## src/rtl/time_jump_sequencer_pkg.sv

```systemverilog
// Shared codes and defaults for the jump sequencer stage.
// Loader codes must match the ship-loading stage exactly.
package time_jump_sequencer_pkg;

    typedef enum logic [2:0] {
        ST_IDLE  = 3'b001,
        ST_FUEL  = 3'b011,
        ST_COUNT = 3'b100,
        ST_JUMP  = 3'b101,
        ST_FAULT = 3'b111
    } state_e;

    localparam logic [2:0] LOAD_LOADED = 3'b010;
    localparam logic [2:0] LOAD_EMPTY  = 3'b111;

    localparam logic [3:0] FUEL_REQ_DEF    = 4'd12;
    localparam logic [3:0] COUNT_START_DEF = 4'd10;

    // Full-adder cell: returns {carry_out, sum}.
    function automatic logic [1:0] full_add(input logic a, input logic b, input logic cin);
        full_add = {(a & b) | (a & cin) | (b & cin), a ^ b ^ cin};
    endfunction

endpackage

```

## src/rtl/time_jump_sequencer_fuel_sat_adder.sv

```systemverilog
// Ripple-carry adder from full-adder cells; a carry out clamps the sum to all-ones.
module fuel_sat_adder
    import time_jump_sequencer_pkg::*;
#(
    parameter int FUEL_W = 4
) (
    input  logic [FUEL_W-1:0] i_a,
    input  logic [FUEL_W-1:0] i_b,
    output logic [FUEL_W-1:0] o_sum
);
    logic [FUEL_W:0]   w_c;
    logic [FUEL_W-1:0] w_s;

    assign w_c[0] = 1'b0;

    for (genvar g = 0; g < FUEL_W; g++) begin : g_fa
        assign {w_c[g+1], w_s[g]} = full_add(i_a[g], i_b[g], w_c[g]);
    end

    assign o_sum = w_c[FUEL_W] ? {FUEL_W{1'b1}} : w_s;

endmodule

```

## src/rtl/time_jump_sequencer.sv

```systemverilog
// Fuel / countdown / jump-fire sequencer fed by the loader's next-state code.
// FAULT is sticky until abort; JUMP is committed and ignores abort and loader status.
module time_jump_sequencer
    import time_jump_sequencer_pkg::*;
#(
    parameter int                 FUEL_W      = 4,
    parameter logic [FUEL_W-1:0]  FUEL_REQ    = FUEL_REQ_DEF,
    parameter int                 COUNT_W     = 4,
    parameter logic [COUNT_W-1:0] COUNT_START = COUNT_START_DEF
) (
    input  logic               clk,
    input  logic               reset_n,
    input  logic [2:0]         load_state,
    input  logic               launch_req,
    input  logic               abort,
    input  logic               fuel_valid,
    input  logic [FUEL_W-1:0]  fuel_units,
    output logic [2:0]         state_out,
    output logic [FUEL_W-1:0]  fuel_level,
    output logic [COUNT_W-1:0] countdown,
    output logic               jump_fire,
    output logic               busy,
    output logic               fault
);
    state_e             r_state, w_nstate;
    logic [FUEL_W-1:0]  r_fuel, w_nfuel, w_fuel_sum;
    logic [COUNT_W-1:0] r_count, w_ncount;
    logic               w_loaded;

    assign w_loaded = (load_state == LOAD_LOADED);

    fuel_sat_adder #(.FUEL_W(FUEL_W)) u_add (
        .i_a  (r_fuel),
        .i_b  (fuel_units),
        .o_sum(w_fuel_sum)
    );

    always_comb begin
        w_nstate = r_state;
        w_nfuel  = r_fuel;
        w_ncount = r_count;
        unique case (r_state)
            ST_IDLE: begin
                if (launch_req) w_nstate = w_loaded ? ST_FUEL : ST_FAULT;
            end
            ST_FUEL, ST_COUNT: begin
                if (abort) begin
                    w_nstate = ST_IDLE;
                    w_ncount = '0;
                end else if (!w_loaded) begin
                    w_nstate = ST_FAULT;
                    w_ncount = '0;
                end else if (r_state == ST_FUEL) begin
                    if (fuel_valid) w_nfuel = w_fuel_sum;
                    // Exit decision uses the level before this cycle's fuel lands.
                    if (r_fuel >= FUEL_REQ) begin
                        w_nstate = ST_COUNT;
                        w_ncount = COUNT_START;
                    end
                end else if (r_count == '0) begin
                    w_nstate = ST_JUMP;
                end else begin
                    w_ncount = r_count - COUNT_W'(1);
                end
            end
            ST_JUMP: begin
                w_nstate = ST_IDLE;
                w_nfuel  = '0;
                w_ncount = '0;
            end
            ST_FAULT: begin
                if (abort) w_nstate = ST_IDLE;
            end
            default: w_nstate = ST_IDLE;
        endcase
    end

    always_ff @(posedge clk) begin
        if (!reset_n) begin
            r_state <= ST_IDLE;
            r_fuel  <= '0;
            r_count <= '0;
        end else begin
            r_state <= w_nstate;
            r_fuel  <= w_nfuel;
            r_count <= w_ncount;
        end
    end

    assign state_out  = r_state;
    assign fuel_level = r_fuel;
    assign countdown  = r_count;
    assign jump_fire  = (r_state == ST_JUMP);
    assign busy       = (r_state == ST_FUEL) || (r_state == ST_COUNT) || (r_state == ST_JUMP);
    assign fault      = (r_state == ST_FAULT);

endmodule

```

## config.mk

```make
export PLATFORM = ihp-sg13g2
export DESIGN_NAME = time_jump_sequencer
export DESIGN_NICKNAME = d
export VERILOG_FILES = /design/src/rtl/time_jump_sequencer_pkg.sv /design/src/rtl/time_jump_sequencer_fuel_sat_adder.sv /design/src/rtl/time_jump_sequencer.sv
export SDC_FILE = /design/constraint.sdc
export NUM_CORES = 1
export LEC_CHECK = 0
export ABC_AREA = 1
export ABC_CLOCK_PERIOD_IN_PS = 1300
export BUFFER_PORTS_ARGS = -buffer_cell sg13g2_buf_1
export CAP_MARGIN = 20
export CORE_AREA = 20 20 83 86
export DETAILED_ROUTE_END_ITERATION = 10
export DIE_AREA = 0 0 103 106
export PLACE_DENSITY_LB_ADDON = 0.15
export SLEW_MARGIN = 20
export SYNTH_ARGS = -nofsm -noshare
export SYNTH_HDL_FRONTEND = slang
export SYNTH_SLANG_ARGS = --single-unit
```

## constraint.sdc

```tcl
create_clock -name clk -period 1.3 [get_ports clk]
set_input_delay 0.065 -clock clk [delete_from_list [all_inputs] [get_ports clk]]
set_output_delay 0.065 -clock clk [all_outputs]
set_load 0.05 [all_outputs]
```

==> results of run 1 <==
-- where the power goes --
part / internal [mW] / switching (mW)
clock: 0.0486 / 0.0769
sequential: 0.517 / 0.0447
combinational: 0.138 / 0.367
-- area by class of cell --
cell class	count	area, um^2
clock inverters	1	5.443
clock buffers	3	27.22
flip-flops and latches	11	544.3
tie cells	11	79.83
fillers	250	2063
inverters	12	78.02
multi-input cells	81	794.7
repair buffers	25	181.4
-- registers in the layout (all words and copies together), names as in the netlist --
signal      count
countdown       4
fuel_level      4
state_out       3
-- cells in the final DEF (no fill, tap or decap) --
cell      Yosys  final
nor2_1        1      1
o21ai_1       9      9
xnor2_1       3      3
inv_2         1      1
nor2_2        6      6
nand2b_2      2      2
dfrbpq_1     11      8
a21oi_1      14     14
nand2_2       1      1
nand2_1      22     22
a21oi_2       2      2
nor3_2        5      6
dfrbpq_2      0      3
buf_2         0      3
tiehi         1     11
buf_1         0     25
inv_1         9     10
nand3_1       2      2
or2_1         1      1
nand2b_1      6      6
nor2b_1       1      1
a21o_1        1      1
and3_1        1      1
nor3_1        4      3
inv_4         2      2
-- routing by layer --
| layer | up-vias | GRT usage [%] | wire (um) |
|---|---|---|---|
| Metal1 | 421 | - | - |
| Metal2 | 307 | 10.48 | 1639 |
| Metal3 | 6 | 5.629 | 1181 |
| Metal4 | 0 | 0 | 29 |
| Metal5 | - | 0 | 0 |
-- critical path: stages (launching register included) --
cell and delay (ns):
dfrbpq_2 0.26, inv_4 0.04, nor3_2 0.19, nand2_1 0.11, a21oi_2 0.10, nand2b_2 0.14, nor2_2 0.05, o21ai_1 0.04
a21oi_1 0.08
-- final timing paths --
check,slack [ns],endpoint,from,cells past startpoint
worst max-delay path,0.15,countdown[3],state_out[1],8
worst min-delay path,0.09,state_out[1],reset_n,3
worst max register to register,0.15,countdown[3],state_out[1],8
worst min register to register,0.34,countdown[2],countdown[2],2
-- cells by family (layout without fill, tap and decap cells) --
| kind of cell | after synthesis | count (layout) |
|---|---|---|
| buf+inv | 12 | 41 |
| compound gates | 26 | 26 |
| other cells | 1 | 11 |
| simple gates | 52 | 52 |
| xor+xnor | 3 | 3 |
| flops | 11 | 11 |
-- per-stage QoR --
stage | instances | setup slack (ns) | total power [mW] | area (um^2) | utilization (%)
after floorplan | 115 | 0.02220 | 0.9633 | 1497 | -
after global placement | 140 | 0.2096 | 1.076 | 1678 | 44.47
after detailed placement | 140 | 0.1870 | 1.082 | 1678 | 44.47
after CTS | 144 | 0.1480 | 1.204 | 1711 | 45.34
after global routing | 144 | 0.02766 | 1.269 | 1711 | 45.34
final | 144 | 0.1465 | 1.193 | 1711 | 45.34
==> metrics.yaml, run 1 <==
drt:
  drc_errors: 0
  drt-total-wl_um: 2851
  via_per_inst: 5.097
  drt_iter0_markers: 23
  route.vias.total: 734
  dr.pass1.iters: 4
  ant_nets: 0
  avgRoutedWirePerCell_um: 19.80
timing:
  finalHoldViolations: 0
  fin_crit_sh_pct: 88.73
  fmax_mhz: 867.0
  fanout_violations: 0
  relSlewSlack_pct: 90.92
  rsz0062_at_grt: "false"
  min_period_ns: 1.153
  setup_viol: 0
  finalSetupTns_ns: 0
  maxSlewViolCount: 0
  fin_skew_ns: 0.01574
  whs_ns: 0.09273
  worst_slew_pin_slew_ns: 0.2277
finish:
  final_nets: 157
  area_growth_syn_to_layout_pct: 21.21
  diodes: 0
  drive_above_1_share_pct: 18.06
yosys:
  syn_avg_cell_area_um2: 13.44
  synth_comb_area_leader: "simple AND/OR/NAND/NOR gates"
  synth.most_common_cell: "nand2_1"
  synth_xor_area_share_pct: 3.085
  synth_common_cells: "22 x nand2_1, 14 x a21oi_1, 11 x dfrbpq_1, 9 x inv_1, 9 x o21ai_1"
  synthMuxAreaShare_pct: 0
  synth_area_um2: 1412
  synth_flop_cell: "dfrbpq_1"
  yosysWarningCount: 1
  yosys.cell_types.count: 22
  synth_compound_area_share_pct: 17.74
  synth-simple-area-share_pct: 34.96
  seq_area_frac_synth_pct: 38.17
  yosys-top-cells-area: "dfrbpq_1 38%, nand2_1 11%, a21oi_1 9.0%"
  synth.top_cell.area_share_pct: 38.17
  synth-seq-cells: 11
  synth_top_cell_by_area: "dfrbpq_1"
  postSynthCellCount: 105
power_and_ir_drop:
  power.density_nw_per_um2: 697.1
  p_leak_nw: 132.0
  vdd_drop_max_v: 0.006554
global_routing:
  grt-ovfl-total: 0
  antenna_found_initial: 0
  grt_pass1_vias: 772
  grt_use_total_pct: 3.844
  grt_start_max_net_pins: 8
  grt_pass1_wl_um: 4543
clock_network:
  tritoncts: "built"
  clkSlewWorstSetupHoldPaths_ns: 0.08
  cts.sinks: 11
  hold_buffers: 0
  post_cts.repair.setup_buffers: 0
  htreeDepth: 1
  clk_latency_ns: 0.18
  ctsResizeCount: 0
  clock-root-buffer: "buf_2"
  cts_buffers: 3
  clk_path_buf_depth: 2
critical_path:
  start_kind: "register"
  endpoint_kind: "register"
  cp.required_ns: 1.34
  path_max_fanout: 6
  critical_path_arrival_ns: 1.20
  worstSetupPathType: "reg -> reg"
floorplanning:
  tap_cells: 0
  placementRows: 16
  ios: 26
  core_um2: 3774
  die_width_um: 103
  dieArea_um2: 10920
  initial_core_util_pct: 37.40
  die_y_um: 106
placed_design:
  dpl.hpwl_um: 2424
  portBuffers: 25
  routabilityCongestion: 0.4944
job:
  drv_cap: 0
run_status:
  outcome: "finished, final reports clean"
hold_path:
  worstHoldPathType: "in -> reg"
Power figures use the tool's default switching activity.
==> run 2: changes to the inputs <==
--- a/config.mk
+++ b/config.mk
@@ -6,7 +6,7 @@
 export NUM_CORES = 1
 export LEC_CHECK = 0
 export ABC_AREA = 1
-export ABC_CLOCK_PERIOD_IN_PS = 1300
+export ABC_CLOCK_PERIOD_IN_PS = 1400
 export BUFFER_PORTS_ARGS = -buffer_cell sg13g2_buf_1
 export CAP_MARGIN = 20
 export CORE_AREA = 20 20 83 86
==> constraint.sdc (replaced) <==
create_clock -name clk -period 1.4 [get_ports clk]
set_input_delay 0.07 -clock clk [delete_from_list [all_inputs] [get_ports clk]]
set_output_delay 0.07 -clock clk [all_outputs]
set_load 0.05 [all_outputs]
==> metrics.yaml, run 2 (synthesis results as in run 1) <==
clock_network:
  cts_buffers: 3  # unchanged
  clk_path_buf_depth: 2  # unchanged
  clock-root-buffer: "buf_2"
  htreeDepth: 1  # unchanged
  hold_buffers: 0  # unchanged
  cts.sinks: 11  # unchanged
  post_cts.repair.setup_buffers: 0  # unchanged
  clkSlewWorstSetupHoldPaths_ns: 0.07  # about the same
  tritoncts: "built"
  clk_latency_ns: 0.17  # about the same
  ctsResizeCount: 0  # unchanged
critical_path:
  crit_start: "state_out[1]"
  start_kind: "register"
  worstSetupPathType: "reg -> reg"
  path_max_fanout: 6  # unchanged
  rr_startpoint: "state_out[1]"
  endpoint_kind: "register"
  critical_path_arrival_ns: 1.22  # +0.02 ns
  cp.required_ns: 1.44  # +0.10 ns
floorplanning:
  tap_cells: 0  # unchanged
  die_width_um: 103  # unchanged
  die_y_um: 106  # unchanged
  dieArea_um2: 10920  # unchanged
  initial_core_util_pct: 37.40  # unchanged
  placementRows: 16  # unchanged
  core_um2: 3774  # unchanged
  ios: 26  # unchanged
placed_design:
  routabilityCongestion: 0.4983  # +0.79%
  portBuffers: 25  # unchanged
  dpl.hpwl_um: 2392  # -1.3%
  placed_cells: 140  # unchanged
power_and_ir_drop:
  power.density_nw_per_um2: 642.5  # -7.8%
  power_mw: 1.096  # -8.1%
  p_leak_nw: 130.7  # -1.0%
  vdd_drop_max_v: 0.007419  # +13%
timing:
  finalSetupTns_ns: 0  # unchanged
  fmax_mhz: 848.9  # -2.1%
  relSlewSlack_pct: 91.00  # about the same
  maxSlewViolCount: 0  # unchanged
  finalHoldViolations: 0  # unchanged
  fin_skew_ns: 0.01283  # -0.002916 ns
  min_period_ns: 1.178  # +0.02458 ns
  fin_crit_sh_pct: 84.15  # -4.6 points
  rsz0062_at_grt: "false"
  worst_slew_pin_slew_ns: 0.2257  # -0.002091 ns
  fanout_violations: 0  # unchanged
  setup_viol: 0  # unchanged
finish:
  mostFrequentLayoutCells: "25 x buf_1, 22 x nand2_1, 14 x a21oi_1"
  drive_above_1_share_pct: 15.97  # -2.1 points
  final_common_cell: "buf_1"
  final_nets: 157  # unchanged
  diodes: 0  # unchanged
  fin_cells: 144  # unchanged
  area_growth_syn_to_layout_pct: 20.82
hold_path:
  worstHoldPathType: "in -> reg"
  min_from: "reset_n"
drt:
  dr.pass1.iters: 4  # unchanged
  ant_nets: 0  # unchanged
  route.vias.total: 739  # +0.68%
  avgRoutedWirePerCell_um: 19.47  # -1.6%
  drt_iter0_markers: 28  # +22%
  drt-total-wl_um: 2804  # -1.6%
  wl_metal2_um: 1497  # -8.7%
  route.metal4.wl_um: 2  # -93%
  drc_errors: 0  # unchanged
  via_per_inst: 5.132  # +0.68%
  dr_wl_metal3_um: 1304  # +10%
global_routing:
  antenna_found_initial: 0  # unchanged
  grt_pass1_vias: 779  # +0.91%
  grt_start_max_net_pins: 8  # unchanged
  grt_pass1_wl_um: 4600  # +1.3%
  grt-ovfl-total: 0  # unchanged
  grt_use_total_pct: 3.795  # -0.048 points
job:
  drv_cap: 0  # unchanged
run_status:
  outcome: "finished, final reports clean"
==> run 2: changes by cell type in the layout (fill, tap and decap cells not counted) <==
| cell | before | now |
|---|---|---|
| dfrbpq_1 | 8 | 11 |
| dfrbpq_2 | 3 | 0 |
==> run 2: layout make-up <==
cell class                      count  area (um^2)
Fill cell                         259         2068
Multi-Input combinational cell     81        794.7
Sequential cell                    11        538.9
Timing Repair Buffer               25        181.4
Tie cell                           11        79.83
Inverter                           12        78.02
Clock buffer                        3        27.22
Clock inverter                      1        5.443
==> run 2: path summary, 6_finish.rpt <==
| check | slack [ns] | end | cells past startpoint |
|---|---|---|---|
| max | 0.22 | countdown[1] | 8 |
| min | 0.1 | state_out[0] | 2 |
| max reg2reg | 0.22 | countdown[1] | 8 |
| min reg2reg | 0.34 | fuel_level[3] | 2 |
==> run 2: per-stage QoR <==
stage	instance area (um^2)	util (%)	hold slack, ns	setup WS (ns)
detailed placement	1673	44.33	0.2776	0.2507
global route	1706	45.19	0.09402	0.09874
CTS	1706	45.19	0.09520	0.2151
global placement	1673	44.33	0.2777	0.2472
finish	1706	45.19	0.09759	0.2219
floorplan	1491	-	0.1390	0.03076
==> run 2: per-layer routing <==
layer / up-vias / track usage, % / part of all wire (%)
Metal5: - / 0 / 0
Metal4: 0 / 0 / 0.071
Metal3: 2 / 6.386 / 47
Metal2: 316 / 9.195 / 53
Metal1: 421 / - / -
==> run 2: power breakdown <==
| group | switching, mW | internal [mW] |
|---|---|---|
| Clock | 0.0660 | 0.0450 |
| Combinational | 0.342 | 0.127 |
| Sequential | 0.0411 | 0.475 |
| Total | 0.449 | 0.647 |
==> run 2: critical path, stage by stage (launching register included) <==
cell      delay (ns)
dfrbpq_1        0.29
inv_4           0.05
nor3_2          0.18
nand2_1         0.11
a21oi_2         0.10
nand2b_2        0.14
nor2_2          0.06
o21ai_1         0.04
a21oi_1         0.07
==> run 3: changes to the inputs <==
--- a/config.mk
+++ b/config.mk
@@ -6,7 +6,7 @@
 export NUM_CORES = 1
 export LEC_CHECK = 0
 export ABC_AREA = 1
-export ABC_CLOCK_PERIOD_IN_PS = 1400
+export ABC_CLOCK_PERIOD_IN_PS = 1050
 export BUFFER_PORTS_ARGS = -buffer_cell sg13g2_buf_1
 export CAP_MARGIN = 20
 export CORE_AREA = 20 20 83 86
==> constraint.sdc (replaced) <==
create_clock -name clk -period 1.05 [get_ports clk]
set_input_delay 0.0525 -clock clk [delete_from_list [all_inputs] [get_ports clk]]
set_output_delay 0.0525 -clock clk [all_outputs]
set_load 0.05 [all_outputs]
==> metrics.yaml, run 3 (synthesis results as in run 1) <==
run_status:
  outcome: "finished, violations left"
  violations: "negative setup slack"
placed_design:
  placed_cells: 149  # +6.4%
  portBuffers: 25  # unchanged
  routabilityCongestion: 0.4900  # -1.7%
  dpl.hpwl_um: 2469  # +3.2%
  pre_cts_ws_ns: 0.01830  # -0.2324 ns
drt:
  drt_iter0_markers: 54  # +93%
  via_per_inst: 4.959  # -3.4%
  drc_errors: 0  # unchanged
  drt-total-wl_um: 3238  # +15%
  ant_nets: 0  # unchanged
  avgRoutedWirePerCell_um: 18.83  # -3.3%
  route.vias.total: 853  # +15%
  dr.pass1.iters: 4  # unchanged
power_and_ir_drop:
  vdd_drop_max_v: 0.01137  # +53%
  power.share.clock_pct: 9.1  # -1.0 points
  power_switching_mw: 0.6960  # +55%
  p_int_mw: 1.042  # +61%
  p_leak_nw: 109.6  # -16%
  power.density_nw_per_um2: 854.5  # +33%
  netSwitchingFraction_pct: 40.05  # -0.90 points
  combPwrFrac_pct: 51.2  # +8.4 points
  seq_power_share_pct: 39.7  # -7.4 points
timing:
  fin_ws_ns: -0.01371  # -0.2357 ns
  finalHoldViolations: 0  # unchanged
  relSlewSlack_pct: 90.90  # -0.10 points
  min_period_ns: 1.064  # -0.1143 ns
  fmax_mhz: 940.1  # +11%
  fin_crit_sh_pct: 101.3  # +17 points
  fin_skew_ns: 0.01046  # -0.002370 ns
  fanout_violations: 0  # unchanged
  worst_slew_pin_slew_ns: 0.2282  # +0.002540 ns
  maxSlewViolCount: 0  # unchanged
  setup_viol: 4  # +4
  rsz0062_at_grt: "true"
floorplanning:
  die_y_um: 106  # unchanged
  placementRows: 16  # unchanged
  ios: 26  # unchanged
  tap_cells: 0  # unchanged
  initial_core_util_pct: 37.40  # unchanged
  core_um2: 3774  # unchanged
  dieArea_um2: 10920  # unchanged
  die_width_um: 103  # unchanged
critical_path:
  path_max_fanout: 5  # -1
  r2r_cells: 9  # +1
  endpoint_kind: "register"
  cp.required_ns: 1.10  # -0.34 ns
  critical_path_arrival_ns: 1.11  # -0.11 ns
  worstSetupPathType: "reg -> reg"
  start_kind: "register"
clock_network:
  clkSlewWorstSetupHoldPaths_ns: 0.08  # about the same
  clk_path_buf_depth: 2  # unchanged
  cts.sinks: 11  # unchanged
  clk_latency_ns: 0.18  # about the same
  clock-root-buffer: "buf_2"
  htreeDepth: 1  # unchanged
  tritoncts: "built"
  hold_buffers: 0  # unchanged
  cts_buffers: 3  # unchanged
finish:
  area_growth_syn_to_layout_pct: 44.09
  final_common_cell: "buf_1"
  diodes: 0  # unchanged
  seq_area_um2: 546.1  # +1.3%
  drive_above_1_share_pct: 32.56  # +17 points
  fin_cells: 172  # +19%
  fillers: 263  # +1.5%
  final_nets: 185  # +18%
  multi_input_area_um2: 878.2  # +11%
  mostFrequentLayoutCells: "48 x buf_1, 14 x nand2_2, 11 x a21oi_1, 11 x tiehi"
global_routing:
  grt_start_max_net_pins: 8  # unchanged
  grt_pass1_wl_um: 4744  # +3.1%
  grt_use_total_pct: 4.017  # +0.22 points
  antenna_found_initial: 0  # unchanged
  grt-ovfl-total: 0  # unchanged
  grt_pass1_vias: 820  # +5.3%
hold_path:
  hold_depth: 2  # unchanged
  worstHoldPathType: "in -> reg"
job:
  drv_cap: 0  # unchanged
run 3: cell type report:
type	instances	area share (%)
Multi-Input combinational cell	81	43.18
Sequential cell	11	26.85
Timing Repair Buffer	53	20.07
Inverter	12	4.371
Tie cell	11	3.925
Clock buffer	3	1.338
Clock inverter	1	0.2676
run 3: layer usage:
| metal | vias to the layer above | routed length, um | GRT usage (%) |
|---|---|---|---|
| Metal5 | - | 0 | 0 |
| Metal4 | 0 | 91 | 0 |
| Metal3 | 18 | 1236 | 5.662 |
| Metal2 | 359 | 1910 | 11.26 |
| Metal1 | 476 | - | - |
run 3: final timing paths:
| kind | start | endpoint | slack [ns] |
|---|---|---|---|
| max reg2reg | state_out[2] | countdown[1] | -0.01 |
| min | reset_n | state_out[0] | 0.07 |
| max | state_out[2] | countdown[1] | -0.01 |
| min reg2reg | fuel_level[3] | fuel_level[3] | 0.34 |
run 3: power by group through the flow:
stage / combinational [mW] / sequential, mW / clock, mW
finish: 0.890 / 0.689 / 0.158
global route: 0.979 / 0.694 / 0.185
CTS: 0.722 / 0.687 / 0.165
detailed placement: 0.663 / 0.709 / 0
global placement: 0.658 / 0.706 / 0
floorplan: 0.406 / 0.793 / 0
run 3: repair_timing:
item | CTS | global route
gates resized for setup | 0 | 30
setup buffers | 6 | 15
pin swaps | 1 | 11
endpoints found under the setup margin | 3 | 13
run 3: critical path, stage by stage (launching register included):
cell	delay [ns]
dfrbpq_2	0.25
inv_4	0.04
nor3_2	0.10
buf_2	0.12
nor3_2	0.04
a21oi_2	0.07
nand2b_2	0.10
nor2_2	0.10
o21ai_1	0.06
a21oi_1	0.06
run 3: per-stage QoR:
step                util, %  hold slack [ns]  setup TNS, ns  instance area [um^2]  power (mW)
CTS                   48.37          0.07212              0                  1825       1.574
global placement      46.30           0.2818              0                  1747       1.364
global route          53.89          0.06667        -0.7895                  2034       1.858
finish                53.89          0.07100       -0.03921                  2034       1.738
detailed placement    46.30           0.2714              0                  1747       1.372
floorplan                 -           0.1215         -1.587                  1501       1.199
